Note: the PDK is modified. The flow below ran on ASAP7 with modified .lib files, in which the cells' delays, pin capacitances and power were randomly rescaled. The results are therefore not those of the original ASAP7. The other PDK files (.lef, .gds, wire RC) are unchanged.

<file path="src/rtl/classify_ctrl_pkg.sv">
// Shared types for the pixel classifier sequencer: FSM state encoding
// and the 2-bit classification codes written into the mask buffer.
package classify_pkg;

   typedef enum logic [1:0] {
      IDLE     = 2'd0,
      WAIT_SOF = 2'd1,
      TRAIN    = 2'd2,
      DETECT   = 2'd3
   } ctrl_state_t;

   typedef enum logic [1:0] {
      BG        = 2'd0,
      FG        = 2'd1,
      SHADOW    = 2'd2,
      HIGHLIGHT = 2'd3
   } class_code_t;

endpackage

</file>
<file path="src/rtl/classify_ctrl_if.sv">
// Camera pixel stream bundle: strobe, start-of-frame marker and {R,G,B}.
// The camera front end drives it (master); the sequencer consumes it (slave).
interface classify_ctrl_if;
   logic        valid;
   logic        sof;
   logic [23:0] rgb;

   modport master (output valid, sof, rgb);
   modport slave  (input  valid, sof, rgb);
endinterface

</file>
<file path="src/rtl/classify_ctrl_delay_line.sv">
// Fixed-depth register pipeline used to align pixel side-band data with the
// model BRAM read data and with the classifier result. Reset clears every
// stage so nothing in flight survives a reset.
module delay_line #(
   parameter int WIDTH = 1,
   parameter int DEPTH = 1
) (
   input  logic             clk,
   input  logic             rst,
   input  logic [WIDTH-1:0] din,
   output logic [WIDTH-1:0] dout
);

   logic [WIDTH-1:0] stage [DEPTH];

   // shift one stage per clock
   always_ff @(posedge clk) begin
      if (rst) begin
         for (int i = 0; i < DEPTH; i++) stage[i] <= '0;
      end else begin
         stage[0] <= din;
         for (int i = 1; i < DEPTH; i++) stage[i] <= stage[i-1];
      end
   end

   assign dout = stage[DEPTH-1];

endmodule

</file>
<file path="src/rtl/classify_ctrl.sv">
// Frame-level sequencer for the background-subtraction classifier.
// Trains the background model for TRAIN_FRAMES frames, then in detection
// issues model reads, aligns pixels with model data, feeds the classifier
// and writes each 2-bit result into the mask buffer.
// Optional build macro CLASSIFY_CTRL_STATS_EN adds fg_count_out, the number
// of FG mask writes in the most recently completed detection frame.
//
// state    | meaning
// ---------+---------------------------------------------------------
// IDLE     | stopped; pixels ignored, waits for start_in
// WAIT_SOF | armed; waits for sof to enter TRAIN (or DETECT once trained)
// TRAIN    | pixels go to the model updater, frames counted
// DETECT   | pixels read the model and flow through the classifier
module classify_ctrl
   import classify_pkg::*;
#(
   parameter int H_PIXELS     = 320,
   parameter int V_PIXELS     = 240,
   parameter int TRAIN_FRAMES = 16,
   parameter int MODEL_RD_LAT = 2,
   parameter int CLASS_LAT    = 2,
   parameter int ADDR_W       = $clog2(H_PIXELS*V_PIXELS)
) (
   input  logic              clk,
   input  logic              rst,
   input  logic              start_in,
   input  logic              stop_in,
   classify_ctrl_if.slave    pix,
   output logic              model_rd_en_out,
   output logic [ADDR_W-1:0] model_addr_out,
   output logic              train_valid_out,
   output logic [ADDR_W-1:0] train_addr_out,
   output logic              class_valid_out,
   output logic [23:0]       class_rgb_out,
   input  logic [1:0]        class_result_in,
   output logic              mask_we_out,
   output logic [ADDR_W-1:0] mask_addr_out,
   output logic [1:0]        mask_data_out,
   output logic [1:0]        state_out,
   output logic              frame_done_out,
   output logic              overrun_out
`ifdef CLASSIFY_CTRL_STATS_EN
   ,output logic [ADDR_W:0]  fg_count_out
`endif
);

   localparam logic [ADDR_W-1:0] LAST_ADDR = ADDR_W'(H_PIXELS*V_PIXELS - 1);
   localparam int                FC_W      = (TRAIN_FRAMES > 1) ? $clog2(TRAIN_FRAMES) : 1;
   localparam logic [FC_W-1:0]   FC_LAST   = FC_W'(TRAIN_FRAMES - 1);
   localparam int                MP_W      = 1 + 24 + ADDR_W;
   localparam int                CP_W      = 1 + ADDR_W;

   ctrl_state_t       state;
   logic [ADDR_W-1:0] cur_addr;
   logic [FC_W-1:0]   frame_cnt;
   logic              trained;
   logic              stop_flag;
   logic              ended;

   logic              in_run;
   logic              sof_go;
   logic              accept;
   logic              acc_train;
   logic              acc_detect;
   logic              frame_end;
   logic              early_sof;
   logic              dropped;
   logic [ADDR_W-1:0] pix_addr;

   // pixel acceptance and address of the current pixel
   always_comb begin
      pix_addr   = pix.sof ? '0 : cur_addr;
      in_run     = (state == TRAIN) || (state == DETECT);
      sof_go     = (state == WAIT_SOF) && pix.valid && pix.sof && !stop_in;
      accept     = in_run && pix.valid && (pix.sof || !ended);
      acc_train  = ((state == TRAIN) && accept) || (sof_go && !trained);
      acc_detect = ((state == DETECT) && accept) || (sof_go && trained);
      frame_end  = accept && (pix_addr == LAST_ADDR);
      early_sof  = accept && pix.sof && (cur_addr != '0);
      dropped    = in_run && pix.valid && !pix.sof && ended;
   end

   assign train_valid_out = acc_train;
   assign train_addr_out  = acc_train ? pix_addr : '0;
   assign model_rd_en_out = acc_detect;
   assign model_addr_out  = acc_detect ? pix_addr : '0;
   assign state_out       = state;

   // sequencer FSM: state, pixel/frame counters, stop arming, overrun flag
   always_ff @(posedge clk) begin
      if (rst) begin
         state          <= IDLE;
         cur_addr       <= '0;
         frame_cnt      <= '0;
         trained        <= 1'b0;
         stop_flag      <= 1'b0;
         ended          <= 1'b0;
         frame_done_out <= 1'b0;
         overrun_out    <= 1'b0;
      end else begin
         frame_done_out <= frame_end;
         case (state)
            IDLE: begin
               if (start_in) begin
                  state       <= WAIT_SOF;
                  overrun_out <= 1'b0;
                  frame_cnt   <= '0;
                  trained     <= 1'b0;
                  stop_flag   <= 1'b0;
                  cur_addr    <= '0;
                  ended       <= 1'b0;
               end
            end
            WAIT_SOF: begin
               if (stop_in) begin
                  state <= IDLE;
               end else if (sof_go) begin
                  state    <= trained ? DETECT : TRAIN;
                  cur_addr <= ADDR_W'(1);
                  ended    <= 1'b0;
               end
            end
            TRAIN, DETECT: begin
               if (stop_in) stop_flag <= 1'b1;
               if (early_sof || dropped) overrun_out <= 1'b1;
               if (accept) begin
                  if (frame_end) begin
                     cur_addr <= '0;
                     ended    <= 1'b1;
                     if (stop_flag || stop_in) begin
                        state <= IDLE;
                     end else if (state == TRAIN) begin
                        if (frame_cnt == FC_LAST) begin
                           state     <= WAIT_SOF;
                           trained   <= 1'b1;
                           frame_cnt <= '0;
                        end else begin
                           frame_cnt <= frame_cnt + 1'b1;
                        end
                     end
                  end else begin
                     cur_addr <= pix_addr + 1'b1;
                     ended    <= 1'b0;
                  end
               end
            end
            default: state <= IDLE;
         endcase
      end
   end

   logic [MP_W-1:0]   model_pipe_q;
   logic [CP_W-1:0]   class_pipe_q;
   logic [ADDR_W-1:0] class_addr;
   logic [23:0]       model_rgb;

   assign model_rgb = acc_detect ? pix.rgb : 24'd0;

   delay_line #(.WIDTH(MP_W), .DEPTH(MODEL_RD_LAT)) u_model_align (
      .clk  (clk),
      .rst  (rst),
      .din  ({acc_detect, model_rgb, model_addr_out}),
      .dout (model_pipe_q)
   );

   assign {class_valid_out, class_rgb_out, class_addr} = model_pipe_q;

   // classifier output qualified by our own delayed valid, not its valid_out
   delay_line #(.WIDTH(CP_W), .DEPTH(CLASS_LAT)) u_class_align (
      .clk  (clk),
      .rst  (rst),
      .din  ({class_valid_out, class_addr}),
      .dout (class_pipe_q)
   );

   assign {mask_we_out, mask_addr_out} = class_pipe_q;
   assign mask_data_out = mask_we_out ? class_result_in : 2'b00;

`ifdef CLASSIFY_CTRL_STATS_EN
   logic [ADDR_W:0] fg_cnt;
   logic [ADDR_W:0] fg_next;
   logic            is_fg;

   // frame boundaries taken at the mask side so the count matches the writes
   always_comb begin
      is_fg   = mask_we_out && (mask_data_out == 2'(FG));
      fg_next = ((mask_addr_out == '0) ? '0 : fg_cnt) + (ADDR_W+1)'(is_fg);
   end

   // per-frame FG counter, published after the frame's last mask write
   always_ff @(posedge clk) begin
      if (rst) begin
         fg_cnt       <= '0;
         fg_count_out <= '0;
      end else if (mask_we_out) begin
         fg_cnt <= fg_next;
         if (mask_addr_out == LAST_ADDR) fg_count_out <= fg_next;
      end
   end
`endif

endmodule

</file>
<file path="src/flat_wrapper.sv">
// flat-port wrapper written by rule: the top's interface ports become plain ports
module classify_ctrl_flat import classify_pkg::*;
#(
   parameter int H_PIXELS     = 320,
   parameter int V_PIXELS     = 240,
   parameter int TRAIN_FRAMES = 16,
   parameter int MODEL_RD_LAT = 2,
   parameter int CLASS_LAT    = 2,
   parameter int ADDR_W       = $clog2(H_PIXELS*V_PIXELS)
)
  (clk, rst, start_in, stop_in, model_rd_en_out, model_addr_out, train_valid_out, train_addr_out, class_valid_out, class_rgb_out, class_result_in, mask_we_out, mask_addr_out, mask_data_out, state_out, frame_done_out, overrun_out, pix_valid, pix_sof, pix_rgb);
  classify_ctrl_if pix_i ();
  input  logic clk;
  input  logic rst;
  input  logic start_in;
  input  logic stop_in;
  output logic model_rd_en_out;
  output logic [ADDR_W-1:0] model_addr_out;
  output logic train_valid_out;
  output logic [ADDR_W-1:0] train_addr_out;
  output logic class_valid_out;
  output logic [23:0] class_rgb_out;
  input  logic [1:0] class_result_in;
  output logic mask_we_out;
  output logic [ADDR_W-1:0] mask_addr_out;
  output logic [1:0] mask_data_out;
  output logic [1:0] state_out;
  output logic frame_done_out;
  output logic overrun_out;
  input wire logic [$bits(pix_i.valid)-1:0] pix_valid;
  input wire logic [$bits(pix_i.sof)-1:0] pix_sof;
  input wire logic [$bits(pix_i.rgb)-1:0] pix_rgb;
  assign pix_i.valid = pix_valid;
  assign pix_i.sof = pix_sof;
  assign pix_i.rgb = pix_rgb;
  classify_ctrl #(.H_PIXELS(H_PIXELS), .V_PIXELS(V_PIXELS), .TRAIN_FRAMES(TRAIN_FRAMES), .MODEL_RD_LAT(MODEL_RD_LAT), .CLASS_LAT(CLASS_LAT), .ADDR_W(ADDR_W)) u_core (.clk(clk), .rst(rst), .start_in(start_in), .stop_in(stop_in), .pix(pix_i), .model_rd_en_out(model_rd_en_out), .model_addr_out(model_addr_out), .train_valid_out(train_valid_out), .train_addr_out(train_addr_out), .class_valid_out(class_valid_out), .class_rgb_out(class_rgb_out), .class_result_in(class_result_in), .mask_we_out(mask_we_out), .mask_addr_out(mask_addr_out), .mask_data_out(mask_data_out), .state_out(state_out), .frame_done_out(frame_done_out), .overrun_out(overrun_out));
endmodule
</file>
<file path="config.mk">
export PLATFORM = asap7
export DESIGN_NAME = classify_ctrl_flat
export DESIGN_NICKNAME = d
export VERILOG_FILES = /design/src/rtl/classify_ctrl_pkg.sv /design/src/rtl/classify_ctrl_if.sv /design/src/rtl/classify_ctrl_delay_line.sv /design/src/rtl/classify_ctrl.sv /design/src/flat_wrapper.sv
export SDC_FILE = /design/constraint.sdc
export NUM_CORES = 1
export LEC_CHECK = 0
export BUFFER_PORTS_ARGS = -buffer_cell BUFx4_ASAP7_75t_R
export CAP_MARGIN = 15
export CORE_MARGIN = 1
export CORE_UTILIZATION = 30
export CORNER = WC
export CTS_BUF_LIST = BUFx16f_ASAP7_75t_R
export CTS_CLUSTER_SIZE = 24
export DETAILED_ROUTE_END_ITERATION = 7
export GPL_ROUTABILITY_DRIVEN = 0
export HOLD_SLACK_MARGIN = 12.0
export PLACE_DENSITY = 0.6
export RECOVER_POWER = 50
export SETUP_SLACK_MARGIN = 20.0
export SYNTH_ARGS = -nofsm -noshare
export SYNTH_HDL_FRONTEND = slang
export SYNTH_SLANG_ARGS = --single-unit
export WC_NLDM_LIB_FILES = /design/modified/asap7sc7p5t_AO_RVT_SS_nldm_211120.lib /design/modified/asap7sc7p5t_INVBUF_RVT_SS_nldm_220122.lib /design/modified/asap7sc7p5t_OA_RVT_SS_nldm_211120.lib /design/modified/asap7sc7p5t_SIMPLE_RVT_SS_nldm_211120.lib /design/modified/asap7sc7p5t_SEQ_RVT_SS_nldm_220123.lib
</file>
<file path="constraint.sdc">
# times in ps, capacitances in fF
create_clock -name clk -period 939 [get_ports clk]
set_input_delay 187.8 -clock clk [delete_from_list [all_inputs] [get_ports clk]]
set_output_delay 187.8 -clock clk [all_outputs]
set_load 5 [all_outputs]
</file>
<file path="asap7_excerpts/config.mk">
# From asap7/config.mk (excerpt)
# A value set with ?= is a default, which the design's own settings replace.
export DONT_USE_CELLS          = *x1p*_ASAP7* *xp*_ASAP7*
export DONT_USE_CELLS          += SDF* ICG*
export PLACE_DENSITY ?= 0.60
export MIN_ROUTING_LAYER       ?= M2
export MIN_CLK_ROUTING_LAYER   ?= M4
export MAX_ROUTING_LAYER       ?= M7
</file>
<file path="asap7_excerpts/tech.lef">
# From asap7/lef/asap7_tech_1x_201209.lef (excerpt)
LAYER M1
  TYPE ROUTING ;
  DIRECTION VERTICAL ;
  PITCH 0.036 ;
  WIDTH 0.018 ;
END M1
LAYER M2
  TYPE ROUTING ;
  DIRECTION HORIZONTAL ;
  WIDTH 0.018 ;
  PITCH 0.045 0.036 ;
END M2
LAYER M3
  TYPE ROUTING ;
  DIRECTION VERTICAL ;
  PITCH 0.036 ;
  WIDTH 0.018 ;
END M3
LAYER M4
  TYPE ROUTING ;
  DIRECTION HORIZONTAL ;
  PITCH 0.048 ;
  WIDTH 0.024 ;
END M4
LAYER M5
  TYPE ROUTING ;
  DIRECTION VERTICAL ;
  PITCH 0.048 ;
  WIDTH 0.024 ;
END M5
LAYER M6
  TYPE ROUTING ;
  DIRECTION HORIZONTAL ;
  PITCH 0.064 ;
  WIDTH 0.032 ;
END M6
LAYER M7
  TYPE ROUTING ;
  DIRECTION VERTICAL ;
  PITCH 0.064 ;
  WIDTH 0.032 ;
  TYPE ROUTING ;
  DIRECTION VERTICAL ;
END M7
# From asap7/lef/asap7sc7p5t_28_R_1x_220121a.lef (excerpt)
SITE asap7sc7p5t
  CLASS CORE ;
  SIZE 0.054 BY 0.270 ;
END asap7sc7p5t
</file>
<file path="asap7_excerpts/setRC.tcl">
# From asap7/setRC.tcl (excerpt)
# kohm/um and fF/um, for estimates until the routed wires are extracted.
set_layer_rc -layer M2 -resistance 4.62311E-02 -capacitance 1.84542E-01
set_layer_rc -layer M3 -resistance 3.63251E-02 -capacitance 1.53955E-01
set_layer_rc -layer M4 -resistance 2.03083E-02 -capacitance 1.89434E-01
set_layer_rc -layer M5 -resistance 1.93005E-02 -capacitance 1.71593E-01
set_layer_rc -layer M6 -resistance 1.18619E-02 -capacitance 1.76146E-01
set_layer_rc -layer M7 -resistance 1.25311E-02 -capacitance 1.47030E-01
set_wire_rc -signal -resistance 3.23151E-02 -capacitance 1.73323E-01
set_wire_rc -clock -resistance 5.13971E-02 -capacitance 1.44549E-01
</file>
<file path="asap7_excerpts/modified/cells.lib">
/* Modified .lib (not the original ASAP7 values) */
/* An excerpt, not the whole library; the values are the modified ones that the flow read. Cells:
   for some kinds of gate, the type with the most instances after synthesis (run 1). It also covers
   part of the worst setup path after layout (run 1). Some of that path's arcs have their delay
   table, with only the index points near the path's slews and loads. Where several tables fit an
   arc's edges, the slowest sets its delay; tables that set no delay on this path are left out. The
   other tables are samples, cut to their first index points. Units and nominal conditions, the same
   in each file, are given once. Everything else is left out. */
/* /design/modified/asap7sc7p5t_AO_RVT_SS_nldm_211120.lib (modified) */
library (asap7sc7p5t_AO_RVT_SS_nldm_211120) {
  delay_model : table_lookup;
  capacitive_load_unit (1,ff);
  leakage_power_unit : "1pW";
  time_unit : "1ps";
  voltage_unit : "1V";
  nom_voltage : 0.63;
  lu_table_template (delay_template_7x7_x1) {
    variable_1 : input_net_transition;
    variable_2 : total_output_net_capacitance;
  }
  cell (AO22x1_ASAP7_75t_R) {
    area : 0.13122;
    pin (Y) {
      direction : output;
      function : "(A1 * A2) + (B1 * B2)";
      max_capacitance : 46.08;
      timing () {
        related_pin : "A2";
        timing_sense : positive_unate;
        timing_type : combinational;
        when : "(A1 * !B1 * B2)";
        cell_fall (delay_template_7x7_x1) {
          index_1 ("20, 40, 80");
          index_2 ("0.72, 1.44");
          values ( \
            "73.6817, 82.7725", \
            "82.307, 91.3381", \
            "96.6004, 106.123" \
          );
        }
      }
    }
    pin (A1) {
      direction : input;
      capacitance : 0.302251;
      rise_capacitance : 0.302251;
      fall_capacitance : 0.301035;
    }
    pin (A2) {
      direction : input;
      capacitance : 0.331191;
      rise_capacitance : 0.329124;
      fall_capacitance : 0.331191;
    }
    pin (B1) {
      direction : input;
      capacitance : 0.321735;
      rise_capacitance : 0.321735;
      fall_capacitance : 0.317573;
    }
    pin (B2) {
      direction : input;
      capacitance : 0.343981;
      rise_capacitance : 0.343981;
      fall_capacitance : 0.343822;
    }
  }
  cell (AOI21x1_ASAP7_75t_R) {
    area : 0.11664;
    leakage_power () {
      value : 1754.51;
    }
    pin (Y) {
      direction : output;
      function : "(!A1 * !B) + (!A2 * !B)";
      max_capacitance : 23.04;
    }
    pin (A1) {
      direction : input;
      capacitance : 0.895621;
      rise_capacitance : 0.888105;
      fall_capacitance : 0.895621;
    }
    pin (A2) {
      direction : input;
      capacitance : 0.770256;
      rise_capacitance : 0.770256;
      fall_capacitance : 0.7683;
    }
    pin (B) {
      direction : input;
      capacitance : 0.927724;
      rise_capacitance : 0.927724;
      fall_capacitance : 0.925889;
    }
  }
}
/* /design/modified/asap7sc7p5t_INVBUF_RVT_SS_nldm_220122.lib (modified) */
library (asap7sc7p5t_INVBUF_RVT_SS_nldm_211120) {
  lu_table_template (delay_template_7x7_x1) {
    variable_1 : input_net_transition;
    variable_2 : total_output_net_capacitance;
  }
  power_lut_template (power_template_7x7_x1) {
    variable_1 : input_transition_time;
    variable_2 : total_output_net_capacitance;
  }
  cell (BUFx2_ASAP7_75t_R) {
    area : 0.0729;
    leakage_power () {
      value : 2527.11;
    }
    pin (Y) {
      direction : output;
      function : "A";
      max_capacitance : 92.16;
      internal_power () {
        related_pin : "A";
        rise_power (power_template_7x7_x1) {
          index_1 ("5, 10");
          index_2 ("1.44, 2.88, 5.76");
          values ( \
            "0.136934, 0.143171, 0.148052", \
            "0.135041, 0.141069, 0.146002" \
          );
        }
      }
    }
    pin (A) {
      direction : input;
      capacitance : 0.450785;
      rise_capacitance : 0.450785;
      fall_capacitance : 0.450674;
    }
  }
  cell (BUFx4_ASAP7_75t_R) {
    area : 0.10206;
    pin (Y) {
      direction : output;
      function : "A";
      max_capacitance : 184.32;
      timing () {
        related_pin : "A";
        timing_sense : positive_unate;
        timing_type : combinational;
        cell_fall (delay_template_7x7_x1) {
          index_1 ("5, 10, 20, 40");
          index_2 ("2.88, 5.76");
          values ( \
            "49.295, 56.1797", \
            "51.2731, 58.1548", \
            "55.6121, 62.5063", \
            "64.8708, 71.692" \
          );
        }
      }
    }
    pin (A) {
      direction : input;
      capacitance : 0.455133;
      rise_capacitance : 0.455133;
      fall_capacitance : 0.454465;
    }
  }
  cell (INVx1_ASAP7_75t_R) {
    area : 0.04374;
    leakage_power () {
      value : 516.225;
    }
    pin (Y) {
      direction : output;
      function : "!A";
      max_capacitance : 46.08;
      timing () {
        related_pin : "A";
        timing_sense : negative_unate;
        timing_type : combinational;
        cell_rise (delay_template_7x7_x1) {
          index_1 ("5, 10");
          index_2 ("0.72, 1.44, 2.88");
          values ( \
            "10.2341, 15.062, 24.5951", \
            "12.0567, 16.9179, 26.4618" \
          );
        }
      }
    }
    pin (A) {
      direction : input;
      capacitance : 0.410924;
      rise_capacitance : 0.410924;
      fall_capacitance : 0.41046;
    }
  }
}
/* /design/modified/asap7sc7p5t_OA_RVT_SS_nldm_211120.lib (modified) */
library (asap7sc7p5t_OA_RVT_SS_nldm_211120) {
  lu_table_template (delay_template_7x7_x1) {
    variable_1 : input_net_transition;
    variable_2 : total_output_net_capacitance;
  }
  cell (OA21x2_ASAP7_75t_R) {
    area : 0.10206;
    leakage_power () {
      value : 3469;
    }
    pin (Y) {
      direction : output;
      function : "(A1 * B) + (A2 * B)";
      max_capacitance : 92.16;
      timing () {
        related_pin : "A1";
        timing_sense : positive_unate;
        timing_type : combinational;
        cell_rise (delay_template_7x7_x1) {
          index_1 ("5, 10, 20");
          index_2 ("1.44, 2.88, 5.76");
          values ( \
            "41.0683, 48.9593, 62.7322", \
            "43.1506, 51.0525, 64.8298", \
            "47.8458, 55.71, 69.4978" \
          );
        }
      }
    }
    pin (A1) {
      direction : input;
      capacitance : 0.389884;
      rise_capacitance : 0.386332;
      fall_capacitance : 0.389884;
    }
    pin (A2) {
      direction : input;
      capacitance : 0.412622;
      rise_capacitance : 0.412622;
      fall_capacitance : 0.41203;
    }
    pin (B) {
      direction : input;
      capacitance : 0.404022;
      rise_capacitance : 0.404022;
      fall_capacitance : 0.399416;
    }
  }
}
/* /design/modified/asap7sc7p5t_SIMPLE_RVT_SS_nldm_211120.lib (modified) */
library (asap7sc7p5t_SIMPLE_RVT_SS_nldm_211120) {
  lu_table_template (delay_template_7x7_x1) {
    variable_1 : input_net_transition;
    variable_2 : total_output_net_capacitance;
  }
  power_lut_template (power_template_7x7_x1) {
    variable_1 : input_transition_time;
    variable_2 : total_output_net_capacitance;
  }
  cell (AND2x2_ASAP7_75t_R) {
    area : 0.08748;
    pin (Y) {
      direction : output;
      function : "(A * B)";
      max_capacitance : 92.16;
      timing () {
        related_pin : "A";
        timing_sense : positive_unate;
        timing_type : combinational;
        cell_fall (delay_template_7x7_x1) {
          index_1 ("20, 40, 80, 160");
          index_2 ("1.44, 2.88");
          values ( \
            "57.9398, 65.8275", \
            "70.2369, 78.095", \
            "90.3707, 98.6186", \
            "117.446, 126.5" \
          );
        }
      }
    }
    pin (A) {
      direction : input;
      capacitance : 0.308772;
      rise_capacitance : 0.308772;
      fall_capacitance : 0.301636;
    }
    pin (B) {
      direction : input;
      capacitance : 0.338368;
      rise_capacitance : 0.338023;
      fall_capacitance : 0.338368;
    }
  }
  cell (AND3x1_ASAP7_75t_R) {
    area : 0.08748;
    leakage_power () {
      value : 1522.88;
    }
    pin (Y) {
      direction : output;
      function : "(A * B * C)";
      max_capacitance : 46.08;
    }
    pin (A) {
      direction : input;
      capacitance : 0.378581;
      rise_capacitance : 0.377462;
      fall_capacitance : 0.378581;
    }
    pin (B) {
      direction : input;
      capacitance : 0.352682;
      rise_capacitance : 0.352682;
      fall_capacitance : 0.346369;
    }
    pin (C) {
      direction : input;
      capacitance : 0.352137;
      rise_capacitance : 0.352137;
      fall_capacitance : 0.344604;
    }
  }
  cell (NAND2x1_ASAP7_75t_R) {
    area : 0.08748;
    leakage_power () {
      value : 897.512;
    }
    pin (Y) {
      direction : output;
      function : "(!A) + (!B)";
      max_capacitance : 46.08;
      timing () {
        related_pin : "A";
        timing_sense : negative_unate;
        timing_type : combinational;
        cell_rise (delay_template_7x7_x1) {
          index_1 ("5, 10, 20");
          index_2 ("0.72, 1.44");
          values ( \
            "21.1347, 27.8362", \
            "23.4562, 30.2152", \
            "28.4511, 35.1691" \
          );
        }
      }
    }
    pin (A) {
      direction : input;
      capacitance : 0.850907;
      rise_capacitance : 0.850907;
      fall_capacitance : 0.821026;
    }
    pin (B) {
      direction : input;
      capacitance : 0.850488;
      rise_capacitance : 0.850404;
      fall_capacitance : 0.850488;
    }
  }
  cell (NOR2x1_ASAP7_75t_R) {
    area : 0.08748;
    leakage_power () {
      value : 960.296;
    }
    pin (Y) {
      direction : output;
      function : "(!A * !B)";
      max_capacitance : 46.08;
      timing () {
        related_pin : "A";
        timing_sense : negative_unate;
        timing_type : combinational;
        cell_rise (delay_template_7x7_x1) {
          index_1 ("5, 10, 20");
          index_2 ("0.72, 1.44");
          values ( \
            "27.6105, 36.8177", \
            "30.8421, 40.1176", \
            "36.4364, 45.7812" \
          );
        }
      }
      internal_power () {
        related_pin : "B";
        rise_power (power_template_7x7_x1) {
          index_1 ("5, 10, 20");
          index_2 ("0.72, 1.44");
          values ( \
            "0.252479, 0.256153", \
            "0.245709, 0.250117", \
            "0.240248, 0.243834" \
          );
        }
      }
    }
    pin (A) {
      direction : input;
      capacitance : 0.949607;
      rise_capacitance : 0.922223;
      fall_capacitance : 0.949607;
    }
    pin (B) {
      direction : input;
      capacitance : 0.965211;
      rise_capacitance : 0.965211;
      fall_capacitance : 0.96347;
    }
  }
  cell (OR2x2_ASAP7_75t_R) {
    area : 0.08748;
    pin (Y) {
      direction : output;
      function : "(A) + (B)";
      max_capacitance : 92.16;
      timing () {
        related_pin : "B";
        timing_sense : positive_unate;
        timing_type : combinational;
        cell_fall (delay_template_7x7_x1) {
          index_1 ("20, 40");
          index_2 ("1.44, 2.88, 5.76");
          values ( \
            "73.7103, 83.6555, 100.017", \
            "85.5688, 95.4353, 111.71" \
          );
        }
      }
    }
    pin (A) {
      direction : input;
      capacitance : 0.402079;
      rise_capacitance : 0.394947;
      fall_capacitance : 0.402079;
    }
    pin (B) {
      direction : input;
      capacitance : 0.413798;
      rise_capacitance : 0.413798;
      fall_capacitance : 0.412943;
    }
  }
  cell (OR3x1_ASAP7_75t_R) {
    area : 0.08748;
    leakage_power () {
      value : 1297.88;
    }
    pin (Y) {
      direction : output;
      function : "(A) + (B) + (C)";
      max_capacitance : 46.08;
    }
    pin (A) {
      direction : input;
      capacitance : 0.466802;
      rise_capacitance : 0.466802;
      fall_capacitance : 0.466173;
    }
    pin (B) {
      direction : input;
      capacitance : 0.434268;
      rise_capacitance : 0.428663;
      fall_capacitance : 0.434268;
    }
    pin (C) {
      direction : input;
      capacitance : 0.43471;
      rise_capacitance : 0.427116;
      fall_capacitance : 0.43471;
    }
  }
  cell (XOR2x2_ASAP7_75t_R) {
    area : 0.16038;
    leakage_power () {
      value : 2797.8;
    }
    pin (Y) {
      direction : output;
      function : "(A * !B) + (!A * B)";
      max_capacitance : 92.16;
      timing () {
        related_pin : "A";
        timing_sense : positive_unate;
        timing_type : combinational;
        when : "!B";
        cell_rise (delay_template_7x7_x1) {
          index_1 ("5, 10, 20");
          index_2 ("1.44, 2.88, 5.76");
          values ( \
            "49.5668, 58.7284, 74.5139", \
            "51.7524, 60.8945, 76.6688", \
            "55.5174, 64.6592, 80.4081" \
          );
        }
      }
    }
    pin (A) {
      direction : input;
      capacitance : 0.847255;
      rise_capacitance : 0.783507;
      fall_capacitance : 0.847255;
    }
    pin (B) {
      direction : input;
      capacitance : 0.901156;
      rise_capacitance : 0.901156;
      fall_capacitance : 0.893152;
    }
  }
}
/* /design/modified/asap7sc7p5t_SEQ_RVT_SS_nldm_220123.lib (modified) */
library (asap7sc7p5t_SEQ_RVT_SS_nldm_220123) {
  lu_table_template (delay_template_7x7) {
    variable_1 : input_net_transition;
    variable_2 : total_output_net_capacitance;
  }
  power_lut_template (passive_power_template_7x1) {
    variable_1 : input_transition_time;
  }
  cell (DFFHQNx1_ASAP7_75t_R) {
    area : 0.2916;
    leakage_power () {
      value : 2266.73;
    }
    pin (QN) {
      direction : output;
      function : "IQN";
      max_capacitance : 46.08;
      timing () {
        related_pin : "CLK";
        timing_sense : non_unate;
        timing_type : rising_edge;
        cell_rise (delay_template_7x7) {
          index_1 ("5, 10");
          index_2 ("0.72, 1.44, 2.88");
          values ( \
            "83.3611, 92.607, 107.747", \
            "85.5476, 94.7872, 109.934" \
          );
        }
      }
    }
    pin (CLK) {
      direction : input;
      capacitance : 0.397508;
      rise_capacitance : 0.397445;
      fall_capacitance : 0.397508;
      internal_power () {
        when : "(!D * !QN)";
        fall_power (passive_power_template_7x1) {
          index_1 ("5, 10");
          values ( \
            "0.415198, 0.413263" \
          );
        }
      }
    }
    pin (D) {
      direction : input;
      capacitance : 0.467006;
      rise_capacitance : 0.467006;
      fall_capacitance : 0.461605;
    }
    ff (IQN,IQNN) {
      clocked_on : "CLK";
      next_state : "!D";
    }
  }
}
</file>
Results with the modified .lib:
# Word-level counts from Yosys, hierarchy flattened
# Memory sizes are Yosys's and may differ from the RTL's.
# Index checks and enable logic that the tools add are counted.
word_totals:
  reg_bits: 28
  ram_bits: 120
  inputBits: 32
  output_inout_bits: 85
  word_cells: 119
  n_memories: 2
classes:
  addsub: 2
  n_eq_ne: 18
  n_mux: 51
  bitwise: 4
  n_reduce_logical: 34
memory_table:
  columns: ["memory", "depth", "width", "rd", "rd_ports_with_merged_regs", "wr", "line_no", "rtl"]
  rows:
  - ["u_core.u_model_align.stage", 2, 42, 2, 0, 2, "classify_ctrl_delay_line.sv:14", "logic [WIDTH-1:0] stage [DEPTH];"]
  - ["u_core.u_class_align.stage", 2, 18, 2, 0, 2, "classify_ctrl_delay_line.sv:14", null]
ops:
  columns: ["operator", "count"]
  rows:
  - ["17-bit two-way mux", 8]
  - ["42-bit two-way mux", 2]
  - ["17-bit case mux with 3 select lines", 1]
  - ["18-bit two-way mux", 2]
  - ["24-bit two-way mux", 1]
  - ["4-bit two-way mux", 6]
  - ["2-bit two-way mux", 9]
  - ["17-bit by 1-bit adder with 17-bit output (second input constant)", 1]
  - ["17-bit equality test (second input constant)", 1]
  - ["17-bit nonzero test", 1]
  - ["1-bit two-way mux", 16]
  - ["1-bit logical AND", 14]
  - ["2-bit by 1-bit != test with 1-bit output (second input constant)", 6]
  - ["6-bit AND reduction", 2]
  - ["2-bit != test (second input constant)", 4]
  - ["4-bit case mux with 2 select lines", 1]
  - ["7-bit AND reduction", 1]
  - ["1-bit logical OR", 6]
  - ["3-bit by 1-bit != test with 1-bit output (second input constant)", 2]
  - ["1-bit case mux with 2 select lines", 3]
  - ["2-bit case mux with 3 select lines", 1]
  - ["3-bit AND reduction", 2]
  - ["4-bit by 1-bit adder with 4-bit output (second input constant)", 1]
  - ["2-bit equality test (second input constant)", 2]
  - ["10 further kinds", 16]

# Longest topological paths before layout
# Gate-level depths: netlist (run 1).
depth:
  depth_word: 9
  ltp_mapped: 9
  mapped_depth_nobuf: 5

# Modules after synthesis
# From an unflattened synthesis (run 1), not the netlist that was laid out.
hier_totals:
  cells_unflattened: 695
  area_unflattened_um2: 97.147
modules_own_cells:
  columns: ["mod", "instances", "cells_per_inst", "area_each_um2", "seq_area_each_um2"]
  rows:
  - ["delay_line (u_core.u_model_align)", 1, 262, 43.959, 24.494]
  - ["classify_ctrl", 1, 321, 35.386, 8.165]
  - ["delay_line (u_core.u_class_align)", 1, 112, 17.802, 10.498]

# Worst setup path before layout (run 1)
# No wires, ideal clock.
synth_path:
  path_kind: "input to output"
  start: "in pix_sof"
  end: "out model_addr_out[10]"
  arrival_time_ps: 753.0
  required_ps: 751.2
  path_slack_ps: -1.8
  path_stages: 7
  n_path_buf: 3
  path_cell_list: "BUFx4f > OR2x2 > AND3x1 > AO22x1 > BUFx2 > BUFx2 > AND2x2"
synth_between:
  elab_chain_cells: 5
  word_cells_on_any_way: 9
  classes_between: "mux (2); reduce/logical (7)"
synth_rtl:
  columns: ["item", "line_no", "rtl"]
  rows:
  - ["from (decl)", "flat_wrapper.sv:31", "input wire logic [$bits(pix_i.sof)-1:0] pix_sof;"]
  - ["1-bit logical OR or 1-bit logical AND (tied branches)", "classify_ctrl.sv:75, classify_ctrl.sv:74", null]
  - ["1-bit logical AND (on tied branches)", "classify_ctrl.sv:75, classify_ctrl.sv:74", null]
  - ["1-bit logical AND", "classify_ctrl.sv:77", "acc_detect = ((state == DETECT) && accept) || (sof_go && trained);"]
  - ["1-bit logical OR *", "classify_ctrl.sv:77", null]
  - ["via model_rd_en_out", "flat_wrapper.sv:17", "output logic model_rd_en_out;"]
  - ["17-bit two-way mux *", "classify_ctrl.sv:86", "assign model_addr_out = acc_detect ? pix_addr : '0;"]
  - ["to (decl)", "flat_wrapper.sv:18", "output logic [ADDR_W-1:0] model_addr_out;"]
# Mark *: on every way through the listed nets, which the timed path passes. The rest lies on a longest branch.

# Worst setup path after layout (run 1)
layout_path:
  start: "in pix_sof"
  end: "out train_addr_out[15]"
layout_between:
  elab_chain_cells: 5
  word_cells_on_any_way: 9
  classes_between: "mux (2); reduce/logical (7)"
layout_rtl:
  columns: ["item", "line_no", "rtl"]
  rows:
  - ["1-bit logical OR or 1-bit logical AND (tied branches)", "classify_ctrl.sv:75, classify_ctrl.sv:74", null]
  - ["1-bit logical AND (on tied branches)", "classify_ctrl.sv:75, classify_ctrl.sv:74", null]
  - ["1-bit logical AND", "classify_ctrl.sv:76", "acc_train = ((state == TRAIN) && accept) || (sof_go && !trained);"]
  - ["1-bit logical OR", "classify_ctrl.sv:76", null]
  - ["17-bit two-way mux *", "classify_ctrl.sv:84", "assign train_addr_out = acc_train ? pix_addr : '0;"]
  - ["to (decl)", "flat_wrapper.sv:20", "output logic [ADDR_W-1:0] train_addr_out;"]
# Every way passes the cells marked *; elsewhere a longest branch is shown, timed or not.

# Use of the excerpt's cells after synthesis (run 1)
synth_cells_by_type:
  columns: ["lib_cell", "count", "area_um2"]
  rows:
  - ["DFFHQNx1", 148, 43.157]
  - ["BUFx2", 126, 9.185]
  - ["NOR2x1", 102, 8.923]
  - ["INVx1", 63, 2.756]
  - ["AND3x1", 47, 4.112]
  - ["AND2x2", 42, 3.674]
  - ["OR3x1", 18, 1.575]
  - ["AOI21x1", 14, 1.633]
  - ["OA21x2", 9, 0.919]
  - ["NAND2x1", 8, 0.700]
  - ["XOR2x2", 4, 0.642]
  - ["AO22x1", 2, 0.262]
  - ["OR2x2", 1, 0.087]
  - ["other types (20)", 70, 8.486]
  - ["all cells", 654, 86.109]

# Slew, load and delay along the final worst setup path (run 1)
# Loads are pin plus wire capacitance. Wire resistance can move a delay away from a plain table lookup.
layout_launch:
  path_kind: "input to output"
  input_arrival_ps: 187.8
layout_arcs:
  columns: ["lib_cell", "pins", "edges", "input_wire_delay_ps", "input_transition_ps", "fanout", "load_fF", "cell_delay_ps", "t_out_ps"]
  rows:
  - ["BUFx4", "A -> Y", "fall -> fall", 0.1, 0.2, 7, 4.85, 51.8, 239.7]
  - ["OR2x2", "B -> Y", "fall -> fall", 0.5, 32.4, 5, 3.31, 93.3, 333.5]
  - ["AND3x2", "C -> Y", "fall -> fall", 0.2, 52.3, 5, 4.35, 83.6, 417.4]
  - ["AO22x1", "A2 -> Y", "fall -> fall", 0.3, 50.9, 1, 0.53, 83.9, 501.6]
  - ["BUFx3", "A -> Y", "fall -> fall", 0.0, 31.3, 18, 8.56, 57.9, 559.4]
  - ["AND2x2", "A -> Y", "fall -> fall", 2.7, 48.4, 1, 0.62, 70.0, 632.1]
  - ["BUFx4", "A -> Y", "fall -> fall", 0.1, 28.4, 1, 5.51, 65.4, 697.5]
layout_capture:
  arrival_time_ps: 698.4
  required_ps: 751.2
  path_slack_ps: 52.8

Results with the modified .lib:
==> results of run 1 <==
## Yosys cell counts, drive strengths merged
master  count  area share (%)
AND2       42             4.3
AND3       47             4.8
AND4        3            0.36
AND5        5            0.68
AO21       10             1.0
AO22        2            0.30
AO221       3            0.51
AO31        1            0.27
AO32        2            0.27
AO33        1            0.17
AOI21      14             1.9
AOI22       2            0.34
BUF       128              11
DFFHQN    148              50
INV        63             3.2
NAND2       8            0.81
NAND3       2            0.37
NOR2      102              10
NOR3        2            0.37
OA21        9             1.1
OA211       2            0.27
OA31        1            0.25
OAI21       8             1.1
OAI22       6             1.0
OR2         1            0.10
OR3        18             1.8
OR4        11             1.3
OR5         7            0.95
XNOR2       2            0.39
XOR2        4            0.75
## cells by family (layout without fill, tap and decap cells)
group                     after synthesis  after routing  synth area share (%)
and+or+nand+nor                       248            248                  26.2
xor gates and xnor gates                6              6                  1.13
buffers and inverters                 191            231                  14.1
AOI/OAI and AO/OA                      61             63                  8.47
DFF                                   148            148                  50.1
## registers in the layout, summed over array words and instances, names as in the netlist, 2 cells and up
| name | flops |
|---|---|
| u_core.cur_addr | 17 |
| u_core.frame_cnt | 4 |
| u_core.state_out | 2 |
| u_core.u_class_align.stage | 36 |
| u_core.u_model_align.stage | 84 |
## critical path, stage by stage
cell and delay (ps):
BUFx4 52, OR2x2 93, AND3x2 84, AO22x1 84, BUFx3 58, AND2x2 70, BUFx4 65
## what timing repair did
action                     4_1_cts  5_1_grt
resized for setup                4        1
setup buffers                    2        1
cloned                           2        0
pin swaps                        2        1
hold buffers                     0        0
setup endpoints to repair       18       21
## worst max-delay path by stage
stage,cells after the start,slack [ps],from,to
floorplan,7,19,pix_sof,model_addr_out[10]
global placement,6,-7,pix_sof,model_addr_out[7]
detailed placement,6,-14,pix_sof,model_addr_out[8]
CTS,5,30,u_core.state_out[0],model_addr_out[0]
global route,7,24,pix_sof,train_addr_out[10]
finish,7,53,pix_sof,train_addr_out[15]
## power by group through the flow
| stage | Combinational, µW | Clock, µW | Sequential [µW] |
|---|---|---|---|
| 2_1_floorplan | 13.5 | 0 | 142 |
| 3_3_place_gp | 17.2 | 0 | 142 |
| 3_5_place_dp | 17.2 | 0 | 142 |
| 4_1_cts | 18.0 | 181 | 138 |
| 5_1_grt | 18.8 | 187 | 138 |
| 6_report | 17.7 | 179 | 138 |
## routing by layer
metal	routed length, µm	track usage, %	vias up	share of wire, %
M1	-	-	2065	-
M2	574	11.2	2419	37
M3	761	10.7	247	49
M4	125	2.24	97	8.1
M5	79	2.22	0	5.1
M6	0	0	0	0
M7	0	0	-	0
## area by class of cell
cell class / count / area (µm²)
Multi-Input combinational cell: 317 / 31.3
Timing Repair Buffer: 136 / 13.6
Inverter: 63 / 2.80
Clock buffer: 17 / 5.45
Fill cell: 1235 / 179
Sequential cell: 148 / 43.2
Clock inverter: 15 / 4.27
Tap cell: 124 / 3.62
## stage by stage
| stage | setup WS, ps | hold WS [ps] | area (µm²) | power [µW] | utilization (%) |
|---|---|---|---|---|---|
| 2_1_floorplan | 18.7 | 90.3 | 86.1 | 155 | - |
| 3_3_place_gp | -7.37 | 95.8 | 93.7 | 160 | 33.1 |
| 3_5_place_dp | -14.1 | 96.2 | 93.7 | 160 | 33.1 |
| 4_1_cts | 30.4 | 96.3 | 104 | 337 | 36.8 |
| 5_1_grt | 24.1 | 98.6 | 104 | 344 | 36.8 |
| 6_report | 52.8 | 95.4 | 104 | 334 | 36.8 |
==> impl_metrics.toml, run 1 <==
[global_routing]
grt_first_pass_wirelength_um = 2400
overflow = 0
grt_usage_pct = 5.38
grt_pass1_vias = 4495
grt_start_max_net_pins = 64

[pwr]
seqPwrFrac_pct = 41.2
switching_power_uw = 77.6
clock_power_share_pct = 53.5
combPwrFrac_pct = 5.3
p_leak_uw = 1.54
internal_power_uw = 255
ir_worst_vdd_mv = 1.47
p_sw_share_pct = 23.2
power_density_nw_per_um2 = 3210

[cells_and_area]
insertedDiodeCount = 0
nNetsFinal = 715
final_layout_size_suffix_gt1_share_pct = 33.9
final_cells = 820
final_cell_mix = "DFFHQNx1 (148), BUFx4 (115), NOR2x1 (102)"
area.growth.synth_to_final_pct = 21.0
final_common_cell = "DFFHQNx1"

[clock_tree]
numCtsBuffers = 17
cts_tree = "built"
clk_latency_ps = 101
cts_max_level = 4
clkSinkCount = 148
clockBufferDepth = 2
clk_pin_slew_worst_paths_ps = 21
cts_root_buf = "BUFx16f"

[route]
ant_nets = 0
drc = 0
post_drt_wl_per_cell_um = 1.88
vias = 4828
routed_via_density = 5.89
drtPass1Iterations = 4
wl_um = 1540
drtIter0Drc = 177

[setup_path]
crit_arrival_ps = 698
required_ps = 751
r2r_slack_ps = 133
worstSetupPathType = "in2out"
reg2reg_depth = 5
cp_max_fo = 18
critPathLaunchType = "primary input"
crit_path_end_kind = "output port"
r2r_end = "u_core.cur_addr[16]"
rr_startpoint = "u_core.cur_addr[9]"

[sta]
setup_violations = 0
post-route-period-util_pct = 94.4
worst_slew_pin_slew_ps = 354
slew_viol_final = 34
hold_viol_final = 0
tns_ps = 0
finalClockSkew_ps = 8.40
relSlewSlack_pct = -10.6
rsz0062_at_grt = "no"
timing.fmax_mhz = 1130
period_needed_ps = 886

[placed_design]
hpwl_um = 1070
portBuffers = 116
dp_cells = 783

[floorplanning]
start_util_pct = 30.4
placeableCoreArea_um2 = 283
dieArea_um2 = 359
die_x_um = 18.9
rows = 62
boundaryPins = 117
fp.dieH_um = 18.9

[run_status]
violations = "slew limit"
status = "finished with violations"

[synth]
yosysWarnings = 1
synth_fp_nets = 686
ys_types = 33
synth_seq_cells = 148
syn_inst = 654
syn-mean-instance-area_um2 = 0.132
seq_area_frac_synth_pct = 50.1
synth_area_um2 = 86.1

[worst_hold_path]
worstHoldEndpoint = "u_core.overrun_out"
min_path_cells = 1
min_from = "u_core.overrun_out"
hold_path.class = "reg2reg"

[flow_run]
drv_cap = 0
Note: power is estimated with default switching activity, not from simulation.
==> run 2, diff against run 1 <==
--- a/config.mk
+++ b/config.mk
@@ -8,14 +8,14 @@
 export BUFFER_PORTS_ARGS = -buffer_cell BUFx4_ASAP7_75t_R
 export CAP_MARGIN = 15
 export CORE_MARGIN = 1
-export CORE_UTILIZATION = 30
+export CORE_UTILIZATION = 50
 export CORNER = WC
 export CTS_BUF_LIST = BUFx16f_ASAP7_75t_R
 export CTS_CLUSTER_SIZE = 24
 export DETAILED_ROUTE_END_ITERATION = 7
 export GPL_ROUTABILITY_DRIVEN = 0
 export HOLD_SLACK_MARGIN = 12.0
-export PLACE_DENSITY = 0.6
+export PLACE_DENSITY = 0.85
 export RECOVER_POWER = 50
 export SETUP_SLACK_MARGIN = 20.0
 export SYNTH_ARGS = -nofsm -noshare
Results with the modified .lib:
==> run 2 against run 1 <==
The flow still finishes with violations (slew limit). Non-clock buffer count down 2. Power up 2.5%. Clock-buffer cell count up 1. Die area down 36%. Critical path depth unchanged. Clock power up 4%. Clock skew up 1.2 ps. Worst setup slack better by 4.7 ps. Hold slack better by 4.6 ps. Combinational power down 3%. Critical endpoint is now train_addr_out[12].
==> impl_metrics.toml, run 2 (synthesis results as in run 1) <==
[setup_path]
crit_arrival_ps = 694
critPathTopFamily = "simple AND/OR/NAND/NOR gates"
cp_max_fo = 18
cp_slowest_cell = "OR2x2"
critical_path_buf_inv_count = 3
slowest_delay_ps = 92
required_ps = 751
r2r_slack_ps = 100
critPathLaunchType = "primary input"
crit_path_end_kind = "output port"
crit_chain = "BUFx4 -> OR2x2 -> AND3x2 -> AO22x1 -> BUFx3 -> AND2x2 -> BUFx4"
path_common_cell = "BUFx4"
worstSetupPathType = "in2out"

[run_status]
violations = "slew limit"
status = "finished with violations"

[cells_and_area]
largest_reg_flops = 84
final_cell_mix = "DFFHQNx1 (148), BUFx4 (115), NOR2x1 (102)"
nNetsFinal = 712
final_layout_size_suffix_gt1_share_pct = 33.8
fill_cells = 697
largest-register = "u_core.u_model_align.stage"
largest_registers = "u_core.u_model_align.stage (84), u_core.u_class_align.stage (36), u_core.cur_addr (17)"
final_common_cell = "DFFHQNx1"
area.growth.synth_to_final_pct = 20.0
final_area_um2 = 103
insertedDiodeCount = 0

[global_routing]
grt_first_pass_wirelength_um = 2290
overflow = 0
grt_usage_pct = 7.82
grt_start_max_net_pins = 59
grt_pass1_vias = 4787

[sta]
relSlewSlack_pct = -89.3
rsz0062_at_grt = "no"
holdWs_ps = 100
hold_viol_final = 0
timing.fmax_mhz = 1130
finalClockSkew_ps = 9.58
slew_viol_final = 98
setup_violations = 0
post-route-period-util_pct = 93.9
period_needed_ps = 881
tns_ps = 0
worst_slew_pin_slew_ps = 606

[route]
post_drt_wl_per_cell_um = 1.80
routed_via_density = 6.32
wl_um = 1420
wl_m2_um = 457
drtPass1Iterations = 4
drtIter0Drc = 117
wl_m4_um = 125
highest-signal-layer = "M5"
vias = 4987
drc = 0
ant_nets = 0
dr_wl_m3_um = 753

[clock_tree]
cts_max_level = 4
clk_pin_slew_worst_paths_ps = 21
cts_hold_buf = 0
cts_tree = "built"
numCtsBuffers = 17
clkSinkCount = 148
cts_root_buf = "BUFx16f"
clockBufferDepth = 2
cts_setup_buffers = 0
clk_latency_ps = 101

[floorplanning]
rows = 48
die_x_um = 15.1
start_util_pct = 50.8
placeableCoreArea_um2 = 169
dieArea_um2 = 229
fp.dieH_um = 15.1
boundaryPins = 117

[pwr]
total_power_uw = 343
ir_worst_vdd_mv = 1.66
power_density_nw_per_um2 = 3310
p_leak_uw = 1.54

[flow_run]
drv_cap = 0

[placed_design]
portBuffers = 116
placed_cell_area_um2 = 93.0
hpwl_um = 1030

[worst_hold_path]
hold_path.class = "reg2reg"
run 2: cell type report:
cell class,instances,area (µm²),area share [%]
clock buffer,18,5.77,5.59
clock inverter,14,4.29,4.15
inverter,63,2.78,2.70
multi-input combinational,316,31.2,30.2
sequential,148,43.2,41.8
tap,96,2.80,2.71
timing repair buffer,134,13.4,12.9
run 2: worst paths after layout:
| path | start | to | cells after the start |
|---|---|---|---|
| max | pix_sof | train_addr_out[12] | 7 |
| min | u_core.u_model_align.stage[0][16] | u_core.u_model_align.stage[0][58] | 1 |
| max reg2reg | u_core.cur_addr[2] | u_core.cur_addr[13] | 6 |
| min reg2reg | u_core.u_model_align.stage[0][16] | u_core.u_model_align.stage[0][58] | 1 |
run 2: per-layer routing:
| layer | vias to the layer above | GRT usage, % |
|---|---|---|
| M7 | - | 0 |
| M6 | 0 | 0 |
| M5 | 0 | 3.35 |
| M4 | 105 | 3.12 |
| M3 | 305 | 16.7 |
| M2 | 2521 | 14.9 |
| M1 | 2056 | - |
run 2: power breakdown:
part / internal [µW] / leakage, µW / switching [µW] / total (µW)
Combinational: 6.53 / 1.07 / 9.62 / 17.2
Sequential: 137 / 0.267 / 0.876 / 138
Clock: 119 / 0.201 / 68.2 / 187
Total: 262 / 1.54 / 78.7 / 343
run 2: repair_timing:
item / in CTS / in global routing
cloned: 1 / 0
pin swaps: 2 / 0
gates resized for setup: 2 / 2
setup endpoints to repair: 28 / 17
run 2: through the flow:
stage	utilization (%)	setup WS, ps	cells
6_report	61.0	57.5	789
5_1_grt	61.0	34.4	789
4_1_cts	61.0	29.4	789
3_5_place_dp	54.9	1.50	756
3_3_place_gp	54.9	15.3	756
2_1_floorplan	-	18.7	654
run 2: worst reg2reg max path, stage by stage, from the launching register on:
cell and delay, ps:
DFFHQNx1 126, OR5x1 175, BUFx3 70, OR5x1 160, OR5x1 161, XOR2x2 78
OAI22x1 29
==> run 3, diff against run 2 <==
--- a/config.mk
+++ b/config.mk
@@ -6,7 +6,7 @@
 export NUM_CORES = 1
 export LEC_CHECK = 0
 export BUFFER_PORTS_ARGS = -buffer_cell BUFx4_ASAP7_75t_R
-export CAP_MARGIN = 15
+export CAP_MARGIN = 20
 export CORE_MARGIN = 1
 export CORE_UTILIZATION = 50
 export CORNER = WC
==> constraint.sdc (replaced) <==
# times in ps, capacitances in fF
create_clock -name clk -period 715 [get_ports clk]
set_input_delay 143 -clock clk [delete_from_list [all_inputs] [get_ports clk]]
set_output_delay 143 -clock clk [all_outputs]
set_load 5 [all_outputs]
Results with the modified .lib:
==> run 3 against run 2 <==
The flow finishes with violations (slew limit, setup timing). Largest power group unchanged. Critical path depth down 1. Non-clock buffer count up 57. Sequential power rose by 31%. Critical endpoint is now train_addr_out[8].
==> impl_metrics.toml, run 3 (synthesis results as in run 1) <==
[setup_path]
crit_path_end_kind = "output port"
cp_max_fo = 5
required_ps = 572
worstSetupPathType = "reg2out"
crit_arrival_ps = 619
critPathLaunchType = "register"

[cells_and_area]
final_cell_mix = "DFFHQNx1 (148), NOR2x1 (101), BUFx4 (78)"
nNetsFinal = 768
largest-register = "u_core.u_model_align.stage"
largest_reg_flops = 84
final_area_um2 = 112
area.growth.synth_to_final_pct = 30.0
final_layout_size_suffix_gt1_share_pct = 38.9
final_common_cell = "DFFHQNx1"
insertedDiodeCount = 0
largest_registers = "u_core.u_model_align.stage (84), u_core.u_class_align.stage (36), u_core.cur_addr (17)"
fill_cells = 670

[clock_tree]
cts_root_buf = "BUFx16f"
cts_max_level = 4
clockBufferDepth = 2
numCtsBuffers = 17
clk_latency_ps = 101
clk_pin_slew_worst_paths_ps = 21
clkSinkCount = 148
cts_tree = "built"
cts_hold_buf = 0

[floorplanning]
placeableCoreArea_um2 = 169
rows = 48
boundaryPins = 117
dieArea_um2 = 229
die_x_um = 15.1
fp.dieH_um = 15.1
start_util_pct = 50.8

[global_routing]
overflow = 0
grt_start_max_net_pins = 57
grt_first_pass_wirelength_um = 2530
grt_pass1_vias = 5212
grt_usage_pct = 8.72

[sta]
rsz0062_at_grt = "yes"
finalClockSkew_ps = 10.3
period_needed_ps = 762
worst_slack_ps = -47.0
timing.fmax_mhz = 1310
post-route-period-util_pct = 107
slew_viol_final = 57
worst_slew_pin_slew_ps = 557
setup_violations = 47
hold_viol_final = 0
relSlewSlack_pct = -73.9
holdWs_ps = 99.8

[placed_design]
portBuffers = 116
placed_cell_area_um2 = 97.8
hpwl_um = 1060

[route]
wl_m4_um = 136
drc = 0
drtIter0Drc = 200
post_drt_wl_per_cell_um = 1.92
routed_via_density = 6.42
drtPass1Iterations = 3
ant_nets = 0
wl_m2_um = 526
wl_um = 1620
dr_wl_m3_um = 872
vias = 5423

[pwr]
power_density_nw_per_um2 = 3850
p_leak_uw = 1.98
ir_worst_vdd_mv = 2.07

[worst_hold_path]
hold_path.class = "reg2reg"

[flow_run]
drv_cap = 0

[run_status]
status = "finished with violations"
violations = "slew limit, setup timing"
run 3: cell count changes in the layout (fill, tap and decap cells not counted), sizes merged:
cell	previous run	this run
BUF	152	208
CKINVDC	12	9
INV	65	69
AO22	3	2
run 3: what timing repair did:
action / 4_1_cts / 5_1_grt
setup endpoints to repair: 50 / 84
pin swaps: 23 / 19
gates resized for setup: 101 / 8
setup buffers: 16 / 6
cloned: 5 / 0
run 3: final cells by class:
type / instances / area [µm²] / area share (%)
multi-input combinational: 315 / 33.1 / 29.5
inverter: 63 / 2.78 / 2.49
clock buffer: 17 / 5.45 / 4.87
sequential: 148 / 43.2 / 38.6
timing repair buffer: 191 / 21.3 / 19.0
tap: 96 / 2.80 / 2.50
clock inverter: 15 / 3.41 / 3.05
run 3: worst max-delay path, cell delays in order, from the launching register on:
cell,delay [ps]
DFFHQNx1,105
OR2x2,93
AND3x2,60
AO22x2,103
BUFx6f,58
AND2x4,55
BUFx6f,41
run 3: power breakdown:
part	total (µW)	switching [µW]	leakage, µW	internal (µW)
Combinational	28.0	14.4	1.53	12.1
Clock	222	80.8	0.180	141
Sequential	181	0.793	0.267	180
Total	431	96.1	1.98	333
run 3: final timing paths:
kind / start / slack, ps / depth (start not counted) / to
worst min register to register: u_core.u_model_align.stage[0][56] / 100 / 1 / u_core.u_class_align.stage[0][14]
worst max register to register: u_core.cur_addr[1] / -41 / 7 / u_core.cur_addr[16]
worst min-delay path: u_core.u_model_align.stage[0][56] / 100 / 1 / u_core.u_class_align.stage[0][14]
worst max-delay path: u_core.ended / -47 / 6 / train_addr_out[8]
run 3: routing by layer:
| metal | GRT usage (%) | vias up | share of wire (%) |
|---|---|---|---|
| M2 | 16.1 | 2803 | 32 |
| M3 | 19.4 | 355 | 54 |
| M7 | 0 | - | 0 |
| M6 | 0 | 0 | 0 |
| M4 | 3.31 | 99 | 8.4 |
| M1 | - | 2166 | - |
| M5 | 3.37 | 0 | 5.4 |
run 3: stage by stage:
stage	util (%)	setup slack, ps	instances	TNS (ps)	total power (µW)
final	66.1	-47.0	845	-1712	431
after detailed placement	57.7	-130	788	-7073	212
after global placement	57.7	-120	788	-6009	211
after CTS	65.7	-42.5	841	-1401	432
after floorplan	-	-135	654	-942	204
after global routing	66.1	-61.7	845	-2285	441
